==> src/rtl/player_pkg.sv <==
// Shared definitions for the player motion block: state encoding and default physics constants.
package player_pkg;

    typedef enum logic [2:0] {
        ST_GROUNDED = 3'd0,
        ST_DUCK     = 3'd1,
        ST_RISING   = 3'd2,
        ST_FALLING  = 3'd3,
        ST_FASTDROP = 3'd4
    } motion_state_t;

    localparam int DEF_POS_W          = 8;
    localparam int DEF_VEL_W          = 8;
    localparam int DEF_JUMP_VEL       = 12;
    localparam int DEF_GRAVITY        = 2;
    localparam int DEF_HOLD_GRAVITY   = 1;
    localparam int DEF_FASTDROP_VEL   = 8;
    localparam int DEF_MAX_HOLD_TICKS = 4;

    function automatic logic is_airborne(input motion_state_t s);
        return s inside {ST_RISING, ST_FALLING, ST_FASTDROP};
    endfunction

endpackage

==> src/rtl/sat_sub.sv <==
// Signed subtract a_i - b_i that clamps to the representable range instead of wrapping.
module sat_sub #(
    parameter int W = 8
) (
    input  logic signed [W-1:0] a_i,
    input  logic signed [W-1:0] b_i,
    output logic signed [W-1:0] diff_o
);

    localparam logic signed [W-1:0] MIN_V = {1'b1, {(W-1){1'b0}}};
    localparam logic signed [W-1:0] MAX_V = {1'b0, {(W-1){1'b1}}};

    logic signed [W:0] wide;

    assign wide = $signed({a_i[W-1], a_i}) - $signed({b_i[W-1], b_i});

    // The top two bits disagree only when the true result left the W-bit range.
    always_comb begin
        if (wide[W] != wide[W-1]) begin
            diff_o = wide[W] ? MIN_V : MAX_V;
        end else begin
            diff_o = wide[W-1:0];
        end
    end

endmodule

==> src/rtl/player_motion.sv <==
// Jump / duck / fast-drop motion controller: velocity updates on game_tick[0],
// position updates on game_tick[1], everything held while freeze is high.
module player_motion
    import player_pkg::*;
#(
    parameter int POS_W          = DEF_POS_W,
    parameter int VEL_W          = DEF_VEL_W,
    parameter int JUMP_VEL       = DEF_JUMP_VEL,
    parameter int GRAVITY        = DEF_GRAVITY,
    parameter int HOLD_GRAVITY   = DEF_HOLD_GRAVITY,
    parameter int FASTDROP_VEL   = DEF_FASTDROP_VEL,
    parameter int MAX_HOLD_TICKS = DEF_MAX_HOLD_TICKS
) (
    input  logic                    clk,
    input  logic                    reset_n,
    input  logic [1:0]              game_tick,
    input  logic                    freeze,
    input  logic                    button_up,
    input  logic                    button_down,
    output logic [POS_W-1:0]        height,
    output logic signed [VEL_W-1:0] velocity,
    output logic                    airborne,
    output logic                    ducking,
    output logic                    jump_pulse,
    output logic                    landed_pulse
);

    localparam int SUM_W = POS_W + 2;
    localparam int CNT_W = $clog2(MAX_HOLD_TICKS + 1);

    localparam logic signed [VEL_W-1:0] JUMP_V   = VEL_W'(JUMP_VEL);
    localparam logic signed [VEL_W-1:0] GRAV_V   = VEL_W'(GRAVITY);
    localparam logic signed [VEL_W-1:0] HOLD_V   = VEL_W'(HOLD_GRAVITY);
    localparam logic signed [VEL_W-1:0] FDROP_V  = VEL_W'(-FASTDROP_VEL);
    localparam logic [CNT_W-1:0]        HOLD_MAX = CNT_W'(MAX_HOLD_TICKS);
    localparam logic signed [SUM_W-1:0] HEIGHT_MAX = {2'b00, {POS_W{1'b1}}};

    motion_state_t            state_q, state_d;
    logic [POS_W-1:0]         height_q, height_d;
    logic signed [VEL_W-1:0]  vel_q, vel_d;
    logic [CNT_W-1:0]         hold_cnt_q, hold_cnt_d;
    logic                     hold_en_q, hold_en_d;
    logic                     jump_q, jump_d;
    logic                     land_q, land_d;

    logic                     held_grav;
    logic signed [VEL_W-1:0]  sub_amt;
    logic signed [VEL_W-1:0]  vel_dec;
    logic signed [SUM_W-1:0]  pos_sum;

    // Held gravity applies only while still rising on a jump whose button was never released.
    assign held_grav = (state_q == ST_RISING) && hold_en_q && button_up
                       && (hold_cnt_q < HOLD_MAX);
    assign sub_amt   = held_grav ? HOLD_V : GRAV_V;

    sat_sub #(.W(VEL_W)) u_sat_sub (
        .a_i    (vel_q),
        .b_i    (sub_amt),
        .diff_o (vel_dec)
    );

    // Position always advances with the velocity held before this cycle's update.
    assign pos_sum = $signed({2'b00, height_q}) + SUM_W'(vel_q);

    // NOTE: sequential state uses non-blocking assignments so every register
    // samples the same pre-edge values regardless of statement order.
    always_ff @(posedge clk or negedge reset_n) begin
        if (!reset_n) begin
            state_q    <= ST_GROUNDED;
            height_q   <= '0;
            vel_q      <= '0;
            hold_cnt_q <= '0;
            hold_en_q  <= 1'b0;
            jump_q     <= 1'b0;
            land_q     <= 1'b0;
        end else begin
            state_q    <= state_d;
            height_q   <= height_d;
            vel_q      <= vel_d;
            hold_cnt_q <= hold_cnt_d;
            hold_en_q  <= hold_en_d;
            jump_q     <= jump_d;
            land_q     <= land_d;
        end
    end

    // NOTE: every signal gets a default before any branch so no path can infer a latch.
    always_comb begin
        state_d    = state_q;
        height_d   = height_q;
        vel_d      = vel_q;
        hold_cnt_d = hold_cnt_q;
        hold_en_d  = hold_en_q;
        jump_d     = 1'b0;
        land_d     = 1'b0;

        if (!freeze) begin
            if (game_tick[0]) begin
                unique case (state_q)
                    ST_GROUNDED: begin
                        if (button_down) begin
                            state_d = ST_DUCK;
                        end else if (button_up) begin
                            state_d    = ST_RISING;
                            vel_d      = JUMP_V;
                            hold_cnt_d = '0;
                            hold_en_d  = 1'b1;
                            jump_d     = 1'b1;
                        end
                    end
                    ST_DUCK: begin
                        if (!button_down) state_d = ST_GROUNDED;
                    end
                    ST_RISING: begin
                        if (button_down) begin
                            state_d = ST_FASTDROP;
                            vel_d   = FDROP_V;
                        end else begin
                            vel_d = vel_dec;
                            if (held_grav) hold_cnt_d = hold_cnt_q + CNT_W'(1);
                            if (!button_up) hold_en_d = 1'b0;
                            if (vel_dec[VEL_W-1] || vel_dec == '0) state_d = ST_FALLING;
                        end
                    end
                    ST_FALLING: begin
                        if (button_down) begin
                            state_d = ST_FASTDROP;
                            vel_d   = FDROP_V;
                        end else begin
                            vel_d = vel_dec;
                        end
                    end
                    default: ;
                endcase
            end

            // Touchdown and ceiling outcomes override whatever the velocity update chose.
            if (game_tick[1]) begin
                if (!is_airborne(state_q)) begin
                    height_d = '0;
                end else if (pos_sum[SUM_W-1] || pos_sum == '0) begin
                    height_d = '0;
                    vel_d    = '0;
                    land_d   = 1'b1;
                    state_d  = button_down ? ST_DUCK : ST_GROUNDED;
                end else if (pos_sum > HEIGHT_MAX) begin
                    height_d = {POS_W{1'b1}};
                    vel_d    = '0;
                    state_d  = ST_FALLING;
                end else begin
                    height_d = pos_sum[POS_W-1:0];
                end
            end
        end
    end

    always_comb begin
        height       = height_q;
        velocity     = vel_q;
        airborne     = is_airborne(state_q);
        ducking      = (state_q == ST_DUCK);
        jump_pulse   = jump_q & ~freeze;
        landed_pulse = land_q & ~freeze;
    end

endmodule

==> config.mk <==
export PLATFORM = ihp-sg13g2
export DESIGN_NAME = player_motion
export DESIGN_NICKNAME = d
export VERILOG_FILES = /design/src/rtl/player_pkg.sv /design/src/rtl/sat_sub.sv /design/src/rtl/player_motion.sv
export SDC_FILE = /design/constraint.sdc
export NUM_CORES = 1
export LEC_CHECK = 0
export BUFFER_PORTS_ARGS = -buffer_cell sg13g2_buf_2
export CAP_MARGIN = 5
export CORE_AREA = 24 24 109 112
export DETAILED_ROUTE_END_ITERATION = 8
export DIE_AREA = 0 0 133 136
export PLACE_DENSITY = 0.77
export SLEW_MARGIN = 20
export SYNTH_ARGS = -nofsm -noshare
export SYNTH_HDL_FRONTEND = slang
export SYNTH_SLANG_ARGS = --single-unit
==> constraint.sdc <==
create_clock -name clk -period 1.8 [get_ports clk]
set_input_delay 0.09 -clock clk [delete_from_list [all_inputs] [get_ports clk]]
set_output_delay 0.09 -clock clk [all_outputs]
set_load 0.02 [all_outputs]
==> impl_metrics.toml, run 1 <==
[power]
seq_power_share_pct = 36.7
pwr-share-comb_pct = 55.9
p_clk_share_pct = 7.4
intPower_mw = 1.89
power_density_nw_per_um2 = 705
p_leak_nw = 176
p_switching_mw = 1.32
netSwitchingFraction_pct = 41.2
irDropWorstVdd_mv = 4.45
power_mw = 3.21

[timing]
skew_ns = 0.00101
tightest_slew_ns = 0.467
setup-violations-final = 10
fin_crit_sh_pct = 103
hold_viol = 0
rsz0062_at_grt = "yes"
fin_ws_ns = -0.0502
slew_violations = 0
finalCriticalPeriod_ns = 1.85
fanout_violations = 0
max_clock_freq_ghz = 0.540
hold_ws_ns = 0.136
timing.slew.headroom_pct = 81.4

[setup_path]
max_stage_delay_ns = 0.24
cp.arrival_ns = 1.93
endpoint_kind = "register"
start_kind = "register"
worstPathRequired_ns = 1.88
slowest_stage = "or4_1"
crit_chain = "a22oi_1 -> or4_1 -> buf_2 -> a21oi_1 -> a221oi_1 -> buf_2 -> nand2b_1 -> a221oi_1 -> a221oi_1 -> buf_2 -> nor3_2 -> buf_8 -> o21ai_1"
worst-path-buf-inv = 4
crit_type = "reg -> reg"
path_delay_family = "compound AO/OA/AOI/OAI gates"
worst-path-max-fanout = 7

[synthesis]
netlist_top_cells_area = "dfrbpq_1, o21ai_1, a21oi_1, nor2_1, nand2_1"
synth_comb_area_leader = "simple AND/OR/NAND/NOR gates"
synth_top_area_cell = "dfrbpq_1"
synth-simple-area-share_pct = 30.0
muxShareOfSynthArea_pct = 0
synth_flop_cell = "dfrbpq_1"
synthDominantCellAreaShare_pct = 32.3
synth_area_um2 = 3800
ys_types = 28
synth_compound_area_share_pct = 27.3
syn_nets = 308
yosysWarnings = 1
synthCells = 301
yosysMostFrequentCell = "o21ai_1"
ys_top_cells_by_count = "o21ai_1, nor2_1, nand2_1"
yosys.area_share.xor_xnor_pct = 3.82
yosysSeqAreaShare_pct = 32.3
synth-seq-cells = 25
syn_avg_cell_area_um2 = 12.6

[layout]
fill_cells = 404
layout.nets = 391
drive_above_1_share_pct = 15.6
area_growth_pct = 19.8
antennaDiodeCount = 0
finish.instance_area_um2 = 4550

[job]
cap_violations = 0

[floorplan]
die-width_um = 133
die_area_um2 = 18100
ios = 27
core_area_um2 = 7070
initial_utilization_pct = 53.7
tap-cell-count = 0
rows = 22
die_height_um = 136

[clocking]
cts_buffer_depth = 2
cts_tree = "built"
root_buffer = "buf_4"
cts_max_level = 2
cts_num_sinks = 25
insertion_delay_ns = 0.20
cts_hold_buf = 0
cts.clk_slew.worst_paths_ns = 0.05
cts_buffers = 5

[global_routing]
antenna_found_initial = 0
grt_first_pass_wirelength_mm = 13.4
grtUsageTotal_pct = 6.49
grt_max_degree = 9
overflow = 0
grt_pass1_vias = 2281

[detailed_routing]
drt_wl_total_mm = 8.85
drtIter0Drc = 200
vias = 2452
drt-wirelength-per-cell_um = 23.0
first_pass_iters = 4
postRouteAntennaNets = 0
drc = 0
vias_per_cell = 6.37

[placed_design]
place_ws_ns = -0.0892
gp_congestion = 0.484
dpl-instance-area_um2 = 4260
hpwl_mm = 6.62
io_buffers = 26

[status]
status = "complete, but fails checks"
violations = "setup timing"

[min_path]
hp-class = "in -> async"
==> worst reg2reg max path, delay by kind of cell (launching register included) <==
family                 cells  stage delay [ns]
and+or+nand+nor            3             0.41
buffers and inverters      4             0.44
AOI/OAI and AO/OA          6             0.67
DFF                        1             0.20
==> area by class of cell <==
cell class | count | area, um2 | area share, %
Multi-Input combinational cell | 243 | 2370 | 52.1
Sequential cell | 25 | 1240 | 27.2
Timing Repair Buffer | 89 | 746 | 16.4
Inverter | 20 | 109 | 2.39
Clock buffer | 5 | 72.6 | 1.59
Clock inverter | 3 | 16.3 | 0.359
==> flip-flops by register name (all words and copies together), names as in the netlist <==
signal / count
height: 8
hold_cnt_q: 3
hold_en_q: 1
jump_q: 1
land_q: 1
state_q: 3
velocity: 8
==> cell usage in the layout, fill, tap and decap left out, types with 3 or more instances in the layout <==
cell,synthesis,layout
inv_1,20,23
nand3_1,7,7
dfrbpq_2,0,7
nor4_1,5,5
and2_1,7,6
xnor2_1,5,5
o21ai_1,44,44
buf_4,2,6
dfrbpq_1,25,18
buf_2,0,33
nand2b_1,13,13
xor2_1,5,5
a21oi_1,27,24
or2_1,7,7
buf_1,9,53
nor2b_1,8,8
a22oi_1,8,8
or4_1,3,3
and3_1,3,3
nor2_1,32,29
a21oi_2,1,4
nor2_2,0,3
nor3_1,12,10
nand2_1,30,29
a221oi_1,14,14
nor3_2,1,3
a21o_1,7,7
==> worst paths after layout <==
path,startpoint,endpoint,slack (ns),cells past startpoint
hold reg to reg,hold_cnt_q[0],hold_cnt_q[0],0.30,2
hold / removal,reset_n,land_q,0.14,1
min in group clk,freeze,velocity[4],0.16,3
setup / recovery,velocity[1],velocity[1],-0.05,13
max in group asynchronous,reset_n,height[1],1.37,2
setup reg to reg,velocity[1],velocity[1],-0.05,13
==> per-layer routing <==
metal / track usage [%] / part of all wire (%) / wire (um) / vias up
Metal4: 0.158 / 4.5 / 396 / 0
Metal1: - / - / - / 1259
Metal2: 17.7 / 55 / 4890 / 1113
Metal5: 0 / 0 / 0 / -
Metal3: 9.28 / 40 / 3560 / 80
==> power by group through the flow <==
stage | registers (mW) | logic, mW | clock network (mW)
2_1_floorplan | 1.26 | 1.04 | 0
3_3_place_gp | 1.18 | 1.56 | 0
3_5_place_dp | 1.18 | 1.60 | 0
4_1_cts | 1.18 | 1.66 | 0.242
5_1_grt | 1.19 | 1.97 | 0.264
6_report | 1.18 | 1.79 | 0.237
==> stage by stage <==
| stage | instances | utilization, % | TNS (ns) |
|---|---|---|---|
| floorplan | 301 | - | -0.0636 |
| global placement | 360 | 60.3 | 0 |
| detailed placement | 360 | 60.3 | -0.530 |
| CTS | 375 | 62.6 | 0 |
| global route | 385 | 64.4 | -1.97 |
| finish | 385 | 64.4 | -0.344 |
==> cells by family after synthesis <==
group | count (synthesis)
AO/OA/AOI/OAI | 101
AND/OR/NAND/NOR | 132
XOR/XNOR | 10
buffers and inverters | 33
flip-flops | 25
==> repair_timing <==
| item | in CTS | in global routing |
|---|---|---|
| gates resized for setup | 4 | 13 |
| setup buffers | 7 | 13 |
| setup endpoints to repair | 11 | 20 |
| pin swaps | 3 | 16 |
| hold endpoints to repair | 0 | 0 |
Power figures use the tool's default switching activity.
==> run 2, diff against run 1 <==
--- a/config.mk
+++ b/config.mk
@@ -5,12 +5,13 @@
 export SDC_FILE = /design/constraint.sdc
 export NUM_CORES = 1
 export LEC_CHECK = 0
+export ABC_AREA = 1
 export BUFFER_PORTS_ARGS = -buffer_cell sg13g2_buf_2
 export CAP_MARGIN = 5
-export CORE_AREA = 24 24 109 112
+export CORE_AREA = 24 24 106 109
 export DETAILED_ROUTE_END_ITERATION = 8
-export DIE_AREA = 0 0 133 136
-export PLACE_DENSITY = 0.77
+export DIE_AREA = 0 0 130 133
+export PLACE_DENSITY = 0.76
 export SLEW_MARGIN = 20
 export SYNTH_ARGS = -nofsm -noshare
 export SYNTH_HDL_FRONTEND = slang
==> run 2 against run 1 <==
  * The run now ends clean
  * Hold slack worse by 0.034 ns
  * Sequential share of layout area rose by 3.8 points
  * Cell area shrank 12%
  * Sequential power decreased by 4%
  * First-iteration DRC count decreased by 46%
  * Highest routed layer unchanged
==> impl_metrics.toml, run 2 <==
[clocking]
root_buffer = "buf_4"
cts_buffer_depth = 2
cts_max_level = 2
cts_buffers = 5
cts_hold_buf = 0
insertion_delay_ns = 0.20
cts.clk_slew.worst_paths_ns = 0.05
cts_tree = "built"
cts_num_sinks = 25

[timing]
fin_crit_sh_pct = 91.4
fanout_violations = 0
fin_ws_ns = 0.155
slew_violations = 0
timing.slew.headroom_pct = 83.4
hold_viol = 0
finalCriticalPeriod_ns = 1.64
hold_ws_ns = 0.102
tightest_slew_ns = 0.416
max_clock_freq_ghz = 0.608
skew_ns = 0.00678
setup-violations-final = 0
setup_tns_ns = 0

[setup_path]
rrSetupSlack_ns = 0.16
slowest_stage = "dfrbpq_2"
cp.arrival_ns = 1.72
worst-path-buf-inv = 1
crit_chain = "nor2_1 -> nand3_1 -> nor2_2 -> a21oi_2 -> buf_1 -> nand3_1 -> nor2_1 -> nand2_1 -> nand2_1 -> nand2_1 -> nand2_2 -> nand2_1 -> nor2_1 -> nand2_1 -> nand2_1 -> nand2_1 -> nand2_1 -> nand2_2 -> nand3_1 -> nand2_1 -> nand2_1"
path_delay_family = "simple AND/OR/NAND/NOR gates"
r2r-end = "state_q[0]"
endpoint_kind = "register"
r2r_start = "state_q[0]"
crit_type = "reg -> reg"
cp-startpoint = "state_q[0]"
start_kind = "register"
r2r_cells = 21
worst-path-max-fanout = 5
worstPathRequired_ns = 1.88
max_stage_delay_ns = 0.19
cp_common_cell = "nand2_1"

[detailed_routing]
metal4_length_um = 430
vias = 1994
vias_per_cell = 5.80
wl_metal2_mm = 3.59
metal3_length_mm = 2.95
drt-wirelength-per-cell_um = 20.3
first_pass_iters = 4
drc = 0
top_layer = "Metal4"
drtIter0Drc = 109
drt_wl_total_mm = 6.97
postRouteAntennaNets = 0

[power]
power_density_nw_per_um2 = 722
p_leak_nw = 170
power_mw = 2.88
irDropWorstVdd_mv = 9.38

[layout]
finish.utilization_pct = 61.5
finish.instance_area_um2 = 3990
seq_area_um2 = 1230
antennaDiodeCount = 0
finalNonFillerCells = 344
drive_above_1_share_pct = 18.0
layout_common_cells = "nand2_1, inv_1, o21ai_1"
layout.nets = 350
final_common_cell = "nand2_1"
area_growth_pct = 16.9
fill_cells = 375
multi_input_area_um2 = 1920

[synthesis]
synthDominantCellAreaShare_pct = 35.9
syn_nets = 288
yosysWarnings = 1
yosysMostFrequentCell = "nand2_1"
synth_area_um2 = 3410
ys_top_cells_by_count = "nand2_1, inv_1, o21ai_1"
syn_avg_cell_area_um2 = 12.1
ys_types = 25
netlist_top_cells_area = "dfrbpq_1, nand2_1, o21ai_1, nand3_1, inv_1"
synth-seq-cells = 25
synthCells = 281
synth_top_area_cell = "dfrbpq_1"
yosysSeqAreaShare_pct = 35.9
synth_flop_cell = "dfrbpq_1"

[floorplan]
die_area_um2 = 17300
ios = 27
initial_utilization_pct = 52.7
rows = 21
core_area_um2 = 6480
die-width_um = 130
tap-cell-count = 0
die_height_um = 133

[placed_design]
place_ws_ns = 0.00943
hpwl_mm = 5.31
io_buffers = 26
gp_congestion = 0.487
dp.cells = 315
dpl-instance-area_um2 = 3690

[min_path]
hp-class = "in -> async"

[global_routing]
grt_pass1_vias = 1903
overflow = 0
antenna_found_initial = 0
grt_first_pass_wirelength_mm = 11.1
grtUsageTotal_pct = 5.40
grt_max_degree = 9

[status]
status = "completed"

[job]
cap_violations = 0
[run 2: cell count changes in the layout (fill, tap and decap cells not counted), sizes merged, moves of 6 or more]
cell    before  now
nor2        32   25
a21oi       28   15
nand2       30   65
a221oi      14    0
nand3        7   27
nand2b      13    5
nor3        13    4
and2         7    1
inv         23   42
or2          7    0
buf         94   67
o21ai       44   32
[run 2: logic make-up after synthesis]
family	Yosys count	synth area share, %
and+or+nand+nor	139	33.5
xor gates and xnor gates	13	5.53
AOI/OAI and AO/OA	58	16.3
DFF	25	35.9
buffers and inverters	46	8.78
[run 2: layout make-up]
type,count,share of cell area (%)
inverters,39,5.37
multi-input cells,210,48.2
clock inverters,3,0.410
repair buffers,62,13.2
clock buffers,5,1.82
flip-flops and latches,25,31.0
[run 2: worst max-delay path by stage]
stage / cells after the start / to
6_report: 21 / state_q[0]
3_3_place_gp: 18 / state_q[0]
5_1_grt: 17 / velocity[2]
4_1_cts: 19 / state_q[0]
2_1_floorplan: 20 / state_q[0]
3_5_place_dp: 18 / state_q[0]
[run 2: metal layers]
layer,track usage (%),up-vias
Metal1,-,1053
Metal2,13.9,863
Metal3,8.31,78
Metal4,0.133,0
Metal5,0,-
[run 2: worst reg2reg max path, stage by stage, from the launching register on]
cell      delay, ns
dfrbpq_2       0.19
nor2_1         0.07
nand3_1        0.13
nor2_2         0.14
a21oi_2        0.11
buf_1          0.08
nand3_1        0.07
nor2_1         0.05
nand2_1        0.05
nand2_1        0.05
nand2_1        0.06
nand2_2        0.06
nand2_1        0.04
nor2_1         0.04
nand2_1        0.04
nand2_1        0.04
nand2_1        0.04
nand2_1        0.06
nand2_2        0.04
nand3_1        0.08
nand2_1        0.06
nand2_1        0.05
[run 2: power breakdown]
group	switching (mW)	internal, mW	total (mW)
combinational	0.898	0.621	1.52
clock	0.127	0.108	0.235
sequential	0.105	1.02	1.13
total	1.13	1.75	2.88
[run 2: timing repair]
| action | CTS | global route |
|---|---|---|
| setup buffers | 1 | 20 |
| setup endpoints to repair | 1 | 17 |
| pin swaps | 1 | 6 |
| gates resized for setup | 0 | 15 |
| endpoints found under the hold margin | 0 | 0 |
==> run 3, diff against run 2 <==
--- a/config.mk
+++ b/config.mk
@@ -8,10 +8,12 @@
 export ABC_AREA = 1
 export BUFFER_PORTS_ARGS = -buffer_cell sg13g2_buf_2
 export CAP_MARGIN = 5
-export CORE_AREA = 24 24 106 109
+export CELL_PAD_IN_SITES_DETAIL_PLACEMENT = 0
+export CELL_PAD_IN_SITES_GLOBAL_PLACEMENT = 1
+export CORE_AREA = 24 24 118 121
 export DETAILED_ROUTE_END_ITERATION = 8
-export DIE_AREA = 0 0 130 133
-export PLACE_DENSITY = 0.76
+export DIE_AREA = 0 0 142 145
+export PLACE_DENSITY_LB_ADDON = 0.2
 export SLEW_MARGIN = 20
 export SYNTH_ARGS = -nofsm -noshare
 export SYNTH_HDL_FRONTEND = slang
==> run 3 against run 2 <==
  * Combinational power is essentially flat
  * Worst setup slack got worse by 0.0045 ns
  * Critical endpoint is now velocity[0]
  * Final cell count decreased by 1.7%
  * Critical path type unchanged
  * Flip-flop and latch count is the same
==> impl_metrics.toml, run 3 (synthesis results as in run 2) <==
[setup_path]
worstPathRequired_ns = 1.87
worst-path-max-fanout = 7
r2r_cells = 18
crit_chain = "nand2_2 -> o21ai_1 -> nand2_1 -> nand2_2 -> nand2_2 -> nand3_1 -> nand3_1 -> nand2_2 -> nand2_2 -> nand2_2 -> a21oi_2 -> nor2b_2 -> nor2b_2 -> nor2b_2 -> nor2b_2 -> buf_8 -> nand2_1 -> o21ai_1"
path_delay_family = "simple AND/OR/NAND/NOR gates"
rrSetupSlack_ns = 0.15
worst-path-buf-inv = 1
endpoint_kind = "register"
crit_type = "reg -> reg"
max_stage_delay_ns = 0.20
cp.arrival_ns = 1.71
cp_common_cell = "nand2_2"
slowest_stage = "dfrbpq_2"
worst-path-stages = 18
start_kind = "register"

[floorplan]
die-width_um = 142
die_area_um2 = 20600
ios = 27
core_area_um2 = 8850
initial_utilization_pct = 38.6
rows = 25
tap-cell-count = 0
die_height_um = 145

[layout]
drive_above_1_share_pct = 17.8
antennaDiodeCount = 0
fill_cells = 612
finalNonFillerCells = 338
layout.nets = 344
final_common_cell = "nand2_1"
layout_common_cells = "nand2_1, inv_1, o21ai_1"
finish.utilization_pct = 44.5
area_growth_pct = 15.4

[timing]
fanout_violations = 0
fin_crit_sh_pct = 91.6
setup-violations-final = 0
slew_violations = 0
hold_viol = 0
max_clock_freq_ghz = 0.606
tightest_slew_ns = 0.327
finalCriticalPeriod_ns = 1.65
timing.slew.headroom_pct = 87.0
setup_tns_ns = 0
skew_ns = 0.00503

[clocking]
cts_hold_buf = 0
root_buffer = "buf_4"
cts_num_sinks = 25
cts_buffer_depth = 2
cts_max_level = 2
insertion_delay_ns = 0.20
cts_buffers = 5
cts_tree = "built"
cts.clk_slew.worst_paths_ns = 0.06

[detailed_routing]
wl_metal2_mm = 4.13
metal4_length_um = 63
postRouteAntennaNets = 0
top_layer = "Metal4"
vias_per_cell = 5.71
drc = 0
drt-wirelength-per-cell_um = 22.2
drt_wl_total_mm = 7.52
metal3_length_mm = 3.33
drtIter0Drc = 103
vias = 1929
first_pass_iters = 4

[placed_design]
io_buffers = 26
hpwl_mm = 5.99
dp.cells = 323
gp_congestion = 0.501

[status]
status = "completed"

[global_routing]
grt_first_pass_wirelength_mm = 11.8
antenna_found_initial = 0
grt_pass1_vias = 1971
overflow = 0
grtUsageTotal_pct = 5.00
grt_max_degree = 9

[job]
cap_violations = 0

[power]
irDropWorstVdd_mv = 6.62
power_density_nw_per_um2 = 735
power_mw = 2.90
p_leak_nw = 312

[min_path]
hp-class = "in -> async"
run 3: where the power goes:
group	switching, mW	internal, mW	total (mW)
combinational	0.890	0.627	1.52
clock	0.138	0.108	0.247
sequential	0.113	1.02	1.13
total	1.14	1.75	2.90
run 3: worst register-to-register path, stage by stage (launching register included):
cell and delay [ns]:
dfrbpq_2 0.20, nand2_2 0.06, o21ai_1 0.13, nand2_1 0.09
nand2_2 0.05, nand2_2 0.05, nand3_1 0.06, nand3_1 0.09
nand2_2 0.06, nand2_2 0.07, nand2_2 0.07, a21oi_2 0.07
nor2b_2 0.10, nor2b_2 0.07, nor2b_2 0.05, nor2b_2 0.10
buf_8 0.11, nand2_1 0.05, o21ai_1 0.05
run 3: per-layer routing:
metal / vias up / global-route usage, %
Metal4: 0 / 0
Metal2: 862 / 12.1
Metal5: - / 0
Metal1: 1049 / -
Metal3: 18 / 8.21
run 3: path summary, 6_finish.rpt:
kind                                    start             to
worst max-delay path                height[0]    velocity[0]
worst min-delay path                  reset_n         jump_q
worst max register to register      height[0]    velocity[0]
worst min register to register  hold_cnt_q[0]  hold_cnt_q[0]
max in group asynchronous             reset_n      height[2]
min in group clk                  button_down     state_q[2]
run 3: layout make-up:
| cell class | instances | area, um2 | area share, % |
|---|---|---|---|
| clock inverters | 3 | 16.3 | 0.415 |
| flip-flops and latches | 25 | 1230 | 31.3 |
| clock buffers | 5 | 72.6 | 1.84 |
| inverters | 39 | 214 | 5.44 |
| repair buffers | 56 | 481 | 12.2 |
| multi-input cells | 210 | 1920 | 48.8 |
run 3: what timing repair did:
action | 4_1_cts | 5_1_grt
gates resized for setup | 0 | 17
setup endpoints to repair | 0 | 17
setup buffers | 0 | 8
run 3: metrics by stage:
step / area, um2 / worst slack (ns) / hold WS, ns
6_report: 3940 / 0.151 / 0.105
5_1_grt: 3940 / -0.0340 / 0.0982
4_1_cts: 3820 / 0.0770 / 0.0981
3_5_place_dp: 3730 / 0.0956 / 0.284
3_3_place_gp: 3730 / 0.125 / 0.275
2_1_floorplan: 3410 / 0.163 / 0.187
